## src/rtl/serial_link_pkg.sv

```systemverilog
// Shared definitions for the single-bit framed serial link: receiver FSM states,
// line-level bit constants and the even-parity helper also used by the transmitter.
package serial_link_pkg;

    typedef enum logic [1:0] {
        IDLE   = 2'd0,
        DATA   = 2'd1,
        PARITY = 2'd2,
        STOP   = 2'd3
    } state_e;

    localparam logic START_BIT = 1'b1;
    localparam logic STOP_BIT  = 1'b0;

    localparam int unsigned MAX_DATA_W = 32;

    // Narrower words are zero-extended by the caller, which leaves the XOR unchanged.
    function automatic logic even_parity(input logic [MAX_DATA_W-1:0] data);
        return ^data;
    endfunction

endpackage

```

## src/rtl/serial_frame_rx_if.sv

```systemverilog
// Word-level valid/ready handshake between the frame receiver and its consumer.
interface serial_frame_rx_if #(
    parameter int DATA_W = 8
) ();

    logic [DATA_W-1:0] o_data;
    logic              o_valid;
    logic              i_ready;

    modport master (
        output o_data,
        output o_valid,
        input  i_ready
    );

    modport slave (
        input  o_data,
        input  o_valid,
        output i_ready
    );

endinterface

```

## src/rtl/sat_counter.sv

```systemverilog
// Event counter that sticks at its all-ones value instead of wrapping.
module sat_counter #(
    parameter int CNT_W = 8
) (
    input  logic             i_clk,
    input  logic             i_srst,
    input  logic             i_inc,
    output logic [CNT_W-1:0] o_cnt
);

    logic [CNT_W-1:0] cnt_q;
    logic [CNT_W-1:0] cnt_d;

    always_comb begin
        cnt_d = cnt_q;
        if (i_inc && (cnt_q != '1)) begin
            cnt_d = cnt_q + CNT_W'(1);
        end
    end

    always_ff @(posedge i_clk) begin
        if (i_srst) begin
            cnt_q <= '0;
        end else begin
            cnt_q <= cnt_d;
        end
    end

    assign o_cnt = cnt_q;

endmodule

```

## src/rtl/serial_frame_rx.sv

```systemverilog
// Serial frame receiver: start bit, DATA_W data bits LSB first, even parity, stop bit;
// good words go to a one-entry valid/ready holding register, errors are counted.
module serial_frame_rx
    import serial_link_pkg::*;
#(
    parameter int DATA_W = 8,
    parameter int CNT_W  = 8
) (
    input  logic                 i_clk,
    input  logic                 i_srst,
    input  logic                 i_bit,
    input  logic                 i_bitValid,
    serial_frame_rx_if.master    rx,
    output logic                 o_busy,
    output logic [CNT_W-1:0]     o_parityErrCnt,
    output logic [CNT_W-1:0]     o_frameErrCnt,
    output logic [CNT_W-1:0]     o_overflowCnt
);

    localparam int unsigned BIT_CNT_W = (DATA_W > 2) ? $clog2(DATA_W) : 1;
    localparam logic [BIT_CNT_W-1:0] LAST_BIT = BIT_CNT_W'(DATA_W - 1);

    state_e                state_q, state_d;
    logic [BIT_CNT_W-1:0]  cnt_q, cnt_d;
    logic [DATA_W-1:0]     shreg_q, shreg_d;
    logic                  perr_q, perr_d;
    logic [DATA_W-1:0]     data_q, data_d;
    logic                  valid_q, valid_d;
    logic                  busy_q, busy_d;

    logic                  pop;
    logic                  parity_inc;
    logic                  frame_inc;
    logic                  ovf_inc;

    always_comb begin
        state_d    = state_q;
        cnt_d      = cnt_q;
        shreg_d    = shreg_q;
        perr_d     = perr_q;
        data_d     = data_q;
        valid_d    = valid_q;
        parity_inc = 1'b0;
        frame_inc  = 1'b0;
        ovf_inc    = 1'b0;

        pop = valid_q & rx.i_ready;
        if (pop) begin
            valid_d = 1'b0;
        end

        if (i_bitValid) begin
            unique case (state_q)
                IDLE: begin
                    if (i_bit == START_BIT) begin
                        state_d = DATA;
                        cnt_d   = '0;
                    end
                end
                DATA: begin
                    shreg_d = {i_bit, shreg_q[DATA_W-1:1]};
                    cnt_d   = cnt_q + BIT_CNT_W'(1);
                    if (cnt_q == LAST_BIT) begin
                        state_d = PARITY;
                    end
                end
                PARITY: begin
                    perr_d  = even_parity(MAX_DATA_W'(shreg_q)) ^ i_bit;
                    state_d = STOP;
                end
                STOP: begin
                    // A bad stop bit masks parity; a good word loads only into a free
                    // or simultaneously-drained holding register.
                    state_d = IDLE;
                    if (i_bit != STOP_BIT) begin
                        frame_inc = 1'b1;
                    end else if (perr_q) begin
                        parity_inc = 1'b1;
                    end else if (!valid_q || pop) begin
                        data_d  = shreg_q;
                        valid_d = 1'b1;
                    end else begin
                        ovf_inc = 1'b1;
                    end
                end
                default: state_d = IDLE;
            endcase
        end

        busy_d = (state_d != IDLE);
    end

    always_ff @(posedge i_clk) begin
        if (i_srst) begin
            state_q <= IDLE;
            cnt_q   <= '0;
            shreg_q <= '0;
            perr_q  <= 1'b0;
            data_q  <= '0;
            valid_q <= 1'b0;
            busy_q  <= 1'b0;
        end else begin
            state_q <= state_d;
            cnt_q   <= cnt_d;
            shreg_q <= shreg_d;
            perr_q  <= perr_d;
            data_q  <= data_d;
            valid_q <= valid_d;
            busy_q  <= busy_d;
        end
    end

    assign rx.o_data  = data_q;
    assign rx.o_valid = valid_q;
    assign o_busy     = busy_q;

    sat_counter #(.CNT_W(CNT_W)) u_parity_cnt (
        .i_clk  (i_clk),
        .i_srst (i_srst),
        .i_inc  (parity_inc),
        .o_cnt  (o_parityErrCnt)
    );

    sat_counter #(.CNT_W(CNT_W)) u_frame_cnt (
        .i_clk  (i_clk),
        .i_srst (i_srst),
        .i_inc  (frame_inc),
        .o_cnt  (o_frameErrCnt)
    );

    sat_counter #(.CNT_W(CNT_W)) u_overflow_cnt (
        .i_clk  (i_clk),
        .i_srst (i_srst),
        .i_inc  (ovf_inc),
        .o_cnt  (o_overflowCnt)
    );

endmodule

```

## src/flat_wrapper.sv

```systemverilog
// flat-port wrapper written by rule: the top's interface ports become plain ports
module serial_frame_rx_flat import serial_link_pkg::*;
#(
    parameter int DATA_W = 8,
    parameter int CNT_W  = 8
)
  (i_clk, i_srst, i_bit, i_bitValid, o_busy, o_parityErrCnt, o_frameErrCnt, o_overflowCnt, rx_o_data, rx_o_valid, rx_i_ready);
  serial_frame_rx_if #(.DATA_W(DATA_W)) rx_i ();
  input  logic i_clk;
  input  logic i_srst;
  input  logic i_bit;
  input  logic i_bitValid;
  output logic o_busy;
  output logic [CNT_W-1:0] o_parityErrCnt;
  output logic [CNT_W-1:0] o_frameErrCnt;
  output logic [CNT_W-1:0] o_overflowCnt;
  output wire logic [$bits(rx_i.o_data)-1:0] rx_o_data;
  output wire logic [$bits(rx_i.o_valid)-1:0] rx_o_valid;
  input wire logic [$bits(rx_i.i_ready)-1:0] rx_i_ready;
  assign rx_o_data = rx_i.o_data;
  assign rx_o_valid = rx_i.o_valid;
  assign rx_i.i_ready = rx_i_ready;
  serial_frame_rx #(.DATA_W(DATA_W), .CNT_W(CNT_W)) u_core (.i_clk(i_clk), .i_srst(i_srst), .i_bit(i_bit), .i_bitValid(i_bitValid), .rx(rx_i), .o_busy(o_busy), .o_parityErrCnt(o_parityErrCnt), .o_frameErrCnt(o_frameErrCnt), .o_overflowCnt(o_overflowCnt));
endmodule
```

## config.mk

```make
export PLATFORM = ihp-sg13g2
export DESIGN_NAME = serial_frame_rx_flat
export DESIGN_NICKNAME = d
export VERILOG_FILES = /design/src/rtl/serial_link_pkg.sv /design/src/rtl/serial_frame_rx_if.sv /design/src/rtl/sat_counter.sv /design/src/rtl/serial_frame_rx.sv /design/src/flat_wrapper.sv
export SDC_FILE = /design/constraint.sdc
export NUM_CORES = 1
export LEC_CHECK = 0
export ABC_AREA = 1
export BUFFER_PORTS_ARGS = -buffer_cell sg13g2_buf_2
export CAP_MARGIN = 30
export CORE_UTILIZATION = 61
export DETAILED_ROUTE_END_ITERATION = 6
export HOLD_SLACK_MARGIN = 0.1
export PLACE_DENSITY = 0.87
export SYNTH_ARGS = -nofsm -noshare
export SYNTH_HDL_FRONTEND = slang
export SYNTH_SLANG_ARGS = --single-unit
```

## constraint.sdc

```tcl
create_clock -name i_clk -period 3.81 [get_ports i_clk]
set_clock_uncertainty 0.15 [all_clocks]
set_input_delay 0.9525 -clock i_clk [delete_from_list [all_inputs] [get_ports i_clk]]
set_output_delay 0.9525 -clock i_clk [all_outputs]
set_load 0.01 [all_outputs]
```

==> results of run 1 <==
## flip-flops by register name, indices dropped and copies added (netlist names)
signal                       cells
u_core.u_overflow_cnt.o_cnt      8
u_core.state_q                   2
u_core.shreg_q                   8
u_core.rx.o_valid                1
u_core.u_frame_cnt.o_cnt         8
u_core.perr_q                    1
u_core.u_parity_cnt.o_cnt        8
u_core.rx.o_data                 8
u_core.cnt_q                     3
u_core.o_busy                    1
## per-stage QoR
| step | power (mW) | util [%] | worst slack, ns |
|---|---|---|---|
| finish | 0.923 | 74.6 | 1.76 |
| global route | 0.957 | 74.6 | 1.64 |
| CTS | 0.930 | 74.6 | 1.78 |
| detailed placement | 0.740 | 72.7 | 1.54 |
| global placement | 0.738 | 72.7 | 1.58 |
| floorplan | 0.730 | - | 1.90 |
## final timing paths
kind	startpoint	endpoint
max reg2reg	u_core.u_frame_cnt.o_cnt[0]	u_core.u_frame_cnt.o_cnt[1]
max	i_bitValid	u_core.rx.o_data[4]
min	u_core.rx.o_data[2]	u_core.rx.o_data[2]
min reg2reg	u_core.rx.o_data[2]	u_core.rx.o_data[2]
## cell usage in the layout, fill, tap and decap left out, types with 12 or more instances in the layout
master and n:
o21ai_1 27, inv_1 36, tiehi 48, a21oi_1 38, nand2_1 27, nand3_1 16
buf_2 38, dfrbpq_1 48, nor2_1 32, buf_1 12
## power breakdown
part	total [mW]	internal (mW)	switching (mW)
Combinational	0.0387	0.0128	0.0258
Clock	0.191	0.0868	0.104
Sequential	0.693	0.689	0.00469
## layout make-up
cell class	count	share of cell area, %
Tie cell	48	6.69
Sequential cell	48	45.1
Multi-Input combinational cell	191	33.5
Inverter	37	3.90
Clock buffer	9	2.51
Timing Repair Buffer	50	8.29
## cells by family after synthesis
family,after synthesis,synth area share [%]
AND/OR/NAND/NOR,113,22.1
AO/OA/AOI/OAI,66,13.8
flip-flops,48,53.8
buffers and inverters,45,6.22
XOR/XNOR,12,3.98
other,1,0.166
## routing by layer
| layer | share of wire [%] | up-vias | wire [µm] |
|---|---|---|---|
| Metal1 | - | 1113 | - |
| Metal2 | 59 | 831 | 4050 |
| Metal3 | 38 | 40 | 2640 |
| Metal5 | 0 | - | 0 |
| Metal4 | 3.3 | 0 | 225 |
## critical path: stages
cell	delay [ns]
buf_2	0.07
nand2_2	0.10
inv_2	0.04
nand2_2	0.08
nor2_2	0.09
nand3_1	0.23
buf_1	0.16
buf_1	0.13
o21ai_1	0.10
a21oi_1	0.04
==> flow_summary.json, run 1 <==
{
  "synth.top_cell.area_share_pct": 53.8,
  "fin_crit_ns": 2.05,
  "diodes": 0,
  "syn_avg_cell_area_um2": 15.3,
  "fillers": 344,
  "vias": 1984,
  "cp.arrival_ns": 2.01,
  "crit_type": "in2reg",
  "r2r_cells": 7,
  "wl_mm": 6.92,
  "fin_setup_tns_ns": 0,
  "slew_violations": 0,
  "yosysSeqAreaShare_pct": 53.8,
  "grt_util_metal4_pct": 0.200,
  "grt_pass1_wl_mm": 11.5,
  "min_path_cells": 2,
  "whs_ns": 0.137,
  "synth_area_leader_cell": "dfrbpq_1",
  "peakVddDrop_uv": 1140,
  "portBuffers": 38,
  "setup_viol": 0,
  "multi_input_area_mm2": 0.00174,
  "maxCapViolCount": 0,
  "clkTransAtPathRegs_ns": 0.04,
  "top_usage_layer": "Metal2",
  "grt_max_degree": 9,
  "syn_inst": 285,
  "htree_levels": 3,
  "relSlewSlack_pct": 85.9,
  "synth-seq-cells": 48,
  "synth_most_common_cell": "dfrbpq_1",
  "yosys-top-cells-area": "dfrbpq_1, a21oi_1, o21ai_1",
  "seq_area_mm2": 0.00235,
  "rsz0062_at_grt": "false",
  "dp.cells": 374,
  "cts_setup_buffers": 0,
  "synth_common_cells": "dfrbpq_1, a21oi_1, inv_1, nor2_1",
  "power.density_mw_per_mm2": 177,
  "cts-buffers-inserted": 9,
  "taps": 0,
  "finalHoldViolations": 0,
  "hp-class": "reg2reg",
  "core_area_mm2": 0.00699,
  "grt_usage_pct": 7.16,
  "clockBufferDepth": 2,
  "synthFlopType": "dfrbpq_1",
  "die_w_um": 120,
  "finalInstanceArea_mm2": 0.00521,
  "cp_max_fo": 7,
  "instances_no_fill": 383,
  "drc_errors": 0,
  "grtUsagemetal2_pct": 19.8,
  "grt_pass1_vias": 2016,
  "antenna_found_initial": 0,
  "ff2ff_setup_slack_ns": 2.23,
  "placed_area_mm2": 0.00508,
  "critPathRequiredTime_ns": 3.77,
  "ios": 39,
  "start_util_pct": 62.6,
  "numClockSinks": 48,
  "drv_fanout": 0,
  "outcome": "finished clean",
  "endpoint_kind": "flop",
  "p_leak_nw": 128,
  "globalRoutemetal3Util_pct": 9.88,
  "worstMarginPinSlew_ns": 0.355,
  "yosysWarnings": 1,
  "clock_latency_ns": 0.23,
  "cts_tree": "done",
  "drt_iter0_markers": 90,
  "finalCritPeriodShare_pct": 53.8,
  "viasPerCell": 5.18,
  "fp.dieH_um": 120,
  "ant_nets": 0,
  "hold_buffers": 0,
  "cp-start-kind": "input pin",
  "drt_first_pass_iters": 4,
  "wire_per_inst_um": 18.1,
  "rows": 22,
  "final_nets": 390,
  "fp.dieArea_mm2": 0.0143,
  "dp_hpwl_mm": 5.47,
  "synth_cell_types": 26,
  "max_freq_mhz": 488,
  "drive_gt1_share_pct": 16.2,
  "grt-ovfl-total": 0,
  "cts_resized": 0,
  "netlist_area_mm2": 0.00437,
  "cts_root_buf": "buf_4",
  "gp_congestion": 0.464,
  "area_growth_pct": 19.1
}
Note: power is estimated with default switching activity, not from simulation.
==> run 2, diff against run 1 <==
Settings changed: ABC_AREA 1 to 0, CORE_UTILIZATION 61 to 51, PLACE_DENSITY 0.87 to 0.77.
Clock period 3.81 ns to 1.82 ns, I/O delays scaled along.
==> flow_summary.json, run 2 <==
{
  "fp.dieH_um": 127,
  "fin_setup_tns_ns": 0,
  "synthFlopType": "dfrbpq_1",
  "slowest_stage": "nor4_2",
  "relSlewSlack_pct": 90.3,
  "critPathRequiredTime_ns": 1.78,
  "taps": 0,
  "cts-buffers-inserted": 9,
  "slowest_delay_ns": 0.26,
  "ios": 39,
  "cp_max_fo": 5,
  "drt_first_pass_iters": 4,
  "clkTransAtPathRegs_ns": 0.05,
  "wire_per_inst_um": 19.1,
  "drt_iter0_markers": 80,
  "pre_cts_slack_ns": 0.160,
  "power.density_mw_per_mm2": 366,
  "dp.cells": 349,
  "fin_crit_ns": 1.42,
  "final_common_cell": "nand2_1",
  "gp_congestion": 0.447,
  "finalCritPeriodShare_pct": 77.8,
  "syn_inst": 258,
  "ant_nets": 0,
  "crit_chain": "buf_2 > nand3_1 > nor4_2 > nand4_1 > xor2_1 > nor2_1",
  "die_w_um": 127,
  "diodes": 0,
  "cts_setup_buffers": 0,
  "dp_hpwl_mm": 5.32,
  "maxCapViolCount": 0,
  "synth.top_cell.area_share_pct": 54.4,
  "grt_max_degree": 9,
  "wl_metal2_mm": 3.85,
  "viasPerCell": 5.36,
  "cp.arrival_ns": 1.37,
  "power.total_mw": 1.88,
  "crit_type": "in2reg",
  "synth-seq-cells": 48,
  "synth_common_cells": "nand2_1, dfrbpq_1, nor2_1, a21oi_1, nor3_1",
  "max_freq_mhz": 706,
  "hp-class": "reg2reg",
  "cp.buffers_inverters": 1,
  "syn_avg_cell_area_um2": 16.7,
  "synth_most_common_cell": "nand2_1",
  "final_nets": 365,
  "clock_latency_ns": 0.23,
  "outcome": "finished clean",
  "wl_mm": 6.82,
  "grt-ovfl-total": 0,
  "grt_pass1_vias": 1848,
  "drv_fanout": 0,
  "metal3RoutedLength_mm": 2.85,
  "clockBufferDepth": 2,
  "synth_area_leader_cell": "dfrbpq_1",
  "antenna_found_initial": 0,
  "hold_buffers": 0,
  "portBuffers": 38,
  "cp-start-kind": "input pin",
  "grt_usage_pct": 6.09,
  "slew_violations": 0,
  "endpoint_kind": "flop",
  "yosys-top-cells-area": "dfrbpq_1, nand2_1, a21oi_1",
  "p_leak_nw": 196,
  "area_growth_pct": 19.1,
  "vias": 1918,
  "fp.dieArea_mm2": 0.0161,
  "setup_viol": 0,
  "instances_no_fill": 358,
  "grt_pass1_wl_mm": 11.0,
  "synth_cell_types": 26,
  "yosysSeqAreaShare_pct": 54.4,
  "numClockSinks": 48,
  "critPathTopFamily": "simple AND/OR/NAND/NOR gates",
  "wl_metal4_um": 125,
  "cts_tree": "done",
  "start_util_pct": 54.2,
  "peakVddDrop_uv": 2480,
  "worstMarginPinSlew_ns": 0.242,
  "core_area_mm2": 0.00797,
  "rsz0062_at_grt": "false",
  "drc_errors": 0,
  "finalHoldViolations": 0,
  "cts_resized": 0,
  "yosysWarnings": 1,
  "netlist_area_mm2": 0.00432,
  "htree_levels": 3,
  "cts_root_buf": "buf_4",
  "drive_gt1_share_pct": 14.0,
  "final_cell_mix": "nand2_1, dfrbpq_1, tiehi",
  "rows": 23,
  "setup_ws_ns": 0.404
}
## run 2: cell types whose count changed in the layout (fill, tap and decap cells not counted), moves of 7 or more
cell | previous run | this run
inv_1 | 36 | 7
o21ai_1 | 27 | 6
nand2_1 | 27 | 49
nand3_1 | 16 | 8
xor2_1 | 3 | 10
a21oi_1 | 38 | 29
## run 2: where the power goes
group          total (mW)  internal [mW]  switching (mW)
clock               0.400          0.182           0.219
sequential           1.43           1.43         0.00258
combinational      0.0507         0.0143          0.0364
total                1.88           1.62           0.258
## run 2: kinds of logic (layout without fill, tap and decap cells)
family          Yosys count  after routing  synth area share (%)
buf+inv                  17             70                  3.36
simple gates            132            132                  26.3
mux                       3              3                  1.26
flops                    48             48                  54.4
other cells               1             48                 0.168
xor+xnor                 18             18                  6.05
compound gates           39             39                  8.44
## run 2: worst register-to-register path: stages, from the launching register on
cell,delay (ns)
dfrbpq_1,0.22
nand3_1,0.19
nor4_2,0.26
nand4_1,0.22
xor2_1,0.14
nor2_1,0.07
## run 2: cell type report
type                    instances  area, µm²
clock buffers                   9        131
repair buffers                 54        461
multi-input cells             192       1820
fillers                       406       2830
inverters                       7       38.1
tie cells                      48        348
flip-flops and latches         48       2350
## run 2: final timing paths
check        cells after the start  slack, ns                              to                 from
max                              6       0.40  u_core.u_overflow_cnt.o_cnt[4]           i_bitValid
min                              2       0.15             u_core.rx.o_data[2]  u_core.rx.o_data[2]
max reg2reg                      5       0.45  u_core.u_overflow_cnt.o_cnt[4]    u_core.state_q[0]
min reg2reg                      2       0.15             u_core.rx.o_data[2]  u_core.rx.o_data[2]
## run 2: metrics by stage
| stage | area [µm²] | hold WS, ns | util (%) |
|---|---|---|---|
| final | 5150 | 0.151 | 64.6 |
| after global routing | 5150 | 0.164 | 64.6 |
| after CTS | 5150 | 0.154 | 64.6 |
| after global placement | 5020 | 0.138 | 62.9 |
| after floorplan | 4660 | 0.143 | - |
| after detailed placement | 5020 | 0.141 | 62.9 |
## run 2: routing by layer
layer	global-route usage (%)	vias up	part of all wire, %
Metal1	-	1059	-
Metal2	16.1	832	56
Metal3	9.10	27	42
Metal4	0	0	1.8
Metal5	0	-	0
==> run 3, diff against run 2 <==
Settings changed: CORE_UTILIZATION 51 to 56, PLACE_DENSITY 0.77 to 0.81.
Clock period 1.82 ns to 1.5 ns, I/O delays scaled along.
==> flow_summary.json, run 3 (synthesis results as in run 2) <==
{
  "crit_type": "reg2reg",
  "drt_first_pass_iters": 4,
  "p_leak_nw": 151,
  "final_nets": 371,
  "drive_gt1_share_pct": 14.8,
  "grt-ovfl-total": 0,
  "die_w_um": 123,
  "finalHoldViolations": 0,
  "grt_usage_pct": 6.33,
  "min_path_cells": 2,
  "core_area_mm2": 0.00726,
  "pre_cts_slack_ns": -0.0682,
  "area_growth_pct": 20.6,
  "cp.arrival_ns": 1.37,
  "antenna_found_initial": 0,
  "whs_ns": 0.150,
  "hp-class": "reg2reg",
  "gp_congestion": 0.479,
  "cp_max_fo": 8,
  "fin_crit_ns": 1.40,
  "power.density_mw_per_mm2": 437,
  "clkTransAtPathRegs_ns": 0.05,
  "drt_iter0_markers": 79,
  "peakVddDrop_uv": 4220,
  "start_util_pct": 59.5,
  "wl_mm": 6.99,
  "ios": 39,
  "worstMarginPinSlew_ns": 0.283,
  "clock_latency_ns": 0.23,
  "max_freq_mhz": 713,
  "viasPerCell": 5.39,
  "relSlewSlack_pct": 88.7,
  "grt_pass1_vias": 1859,
  "cts_root_buf": "buf_4",
  "fp.dieArea_mm2": 0.0151,
  "grt_max_degree": 9,
  "power.total_mw": 2.28,
  "rows": 22,
  "maxCapViolCount": 0,
  "outcome": "finished clean",
  "dp_hpwl_mm": 5.39,
  "r2r_cells": 8,
  "portBuffers": 38,
  "diodes": 0,
  "clockBufferDepth": 2,
  "setup_viol": 0,
  "drc_errors": 0,
  "drv_fanout": 0,
  "critPathRequiredTime_ns": 1.46,
  "vias": 1963,
  "finalCritPeriodShare_pct": 93.5,
  "numClockSinks": 48,
  "endpoint_kind": "flop",
  "ant_nets": 0,
  "fp.dieH_um": 123,
  "slew_violations": 0,
  "htree_levels": 3,
  "rsz0062_at_grt": "false",
  "wire_per_inst_um": 19.2,
  "cts_tree": "done",
  "cts-buffers-inserted": 9,
  "final_common_cell": "nand2_1",
  "cp-start-kind": "flop",
  "grt_pass1_wl_mm": 11.0,
  "final_cell_mix": "nand2_1, dfrbpq_1, tiehi",
  "setup_ws_ns": 0.0974,
  "taps": 0
}
run 3: cell types whose count changed in the layout (fill, tap and decap cells not counted), sizes merged:
| cell | delta |
|---|---|
| buf | +6 |
run 3: report_power, final:
part | total, mW | switching [mW] | internal (mW)
registers | 1.74 | 0.00381 | 1.73
logic | 0.0606 | 0.0431 | 0.0175
clock network | 0.482 | 0.261 | 0.220
total | 2.28 | 0.308 | 1.97
run 3: stage by stage:
| stage | area (µm²) | cells | utilization [%] | TNS, ns |
|---|---|---|---|---|
| floorplan | 4660 | 305 | - | 0 |
| global placement | 5060 | 354 | 69.6 | 0 |
| detailed placement | 5060 | 354 | 69.6 | -0.670 |
| CTS | 5190 | 363 | 71.4 | 0 |
| global route | 5210 | 364 | 71.7 | 0 |
| finish | 5210 | 364 | 71.7 | 0 |
run 3: area by class of cell:
type	instances	area (µm²)
fill	336	2050
sequential	48	2350
multi-input combinational	192	1820
tie	48	348
timing repair buffer	60	526
clock buffer	9	131
inverter	7	38.1
run 3: critical path, stage by stage, from the launching register on:
cell	delay, ns
dfrbpq_1	0.25
nand3_1	0.15
buf_1	0.14
nor3_1	0.17
buf_1	0.12
nand2_1	0.06
buf_2	0.12
nand2_1	0.06
a21oi_1	0.07
run 3: what timing repair did:
action,in CTS,in global routing
setup buffers,0,1
setup endpoints to repair,0,1
hold buffers,0,0
resized for setup,0,0
run 3: worst paths after layout:
| path | startpoint | end | slack [ns] |
|---|---|---|---|
| max reg2reg | u_core.state_q[0] | u_core.rx.o_data[7] | 0.1 |
| max | u_core.state_q[0] | u_core.rx.o_data[7] | 0.1 |
| min | u_core.rx.o_data[1] | u_core.rx.o_data[1] | 0.15 |
| min reg2reg | u_core.rx.o_data[1] | u_core.rx.o_data[1] | 0.15 |
run 3: layer usage:
metal | routed length [µm] | share of wire [%] | global-route usage, % | vias up
Metal1 | - | - | - | 1067
Metal2 | 3890 | 56 | 17.1 | 851
Metal3 | 2910 | 42 | 9.21 | 45
Metal4 | 194 | 2.8 | 0 | 0
Metal5 | 0 | 0 | 0 | -
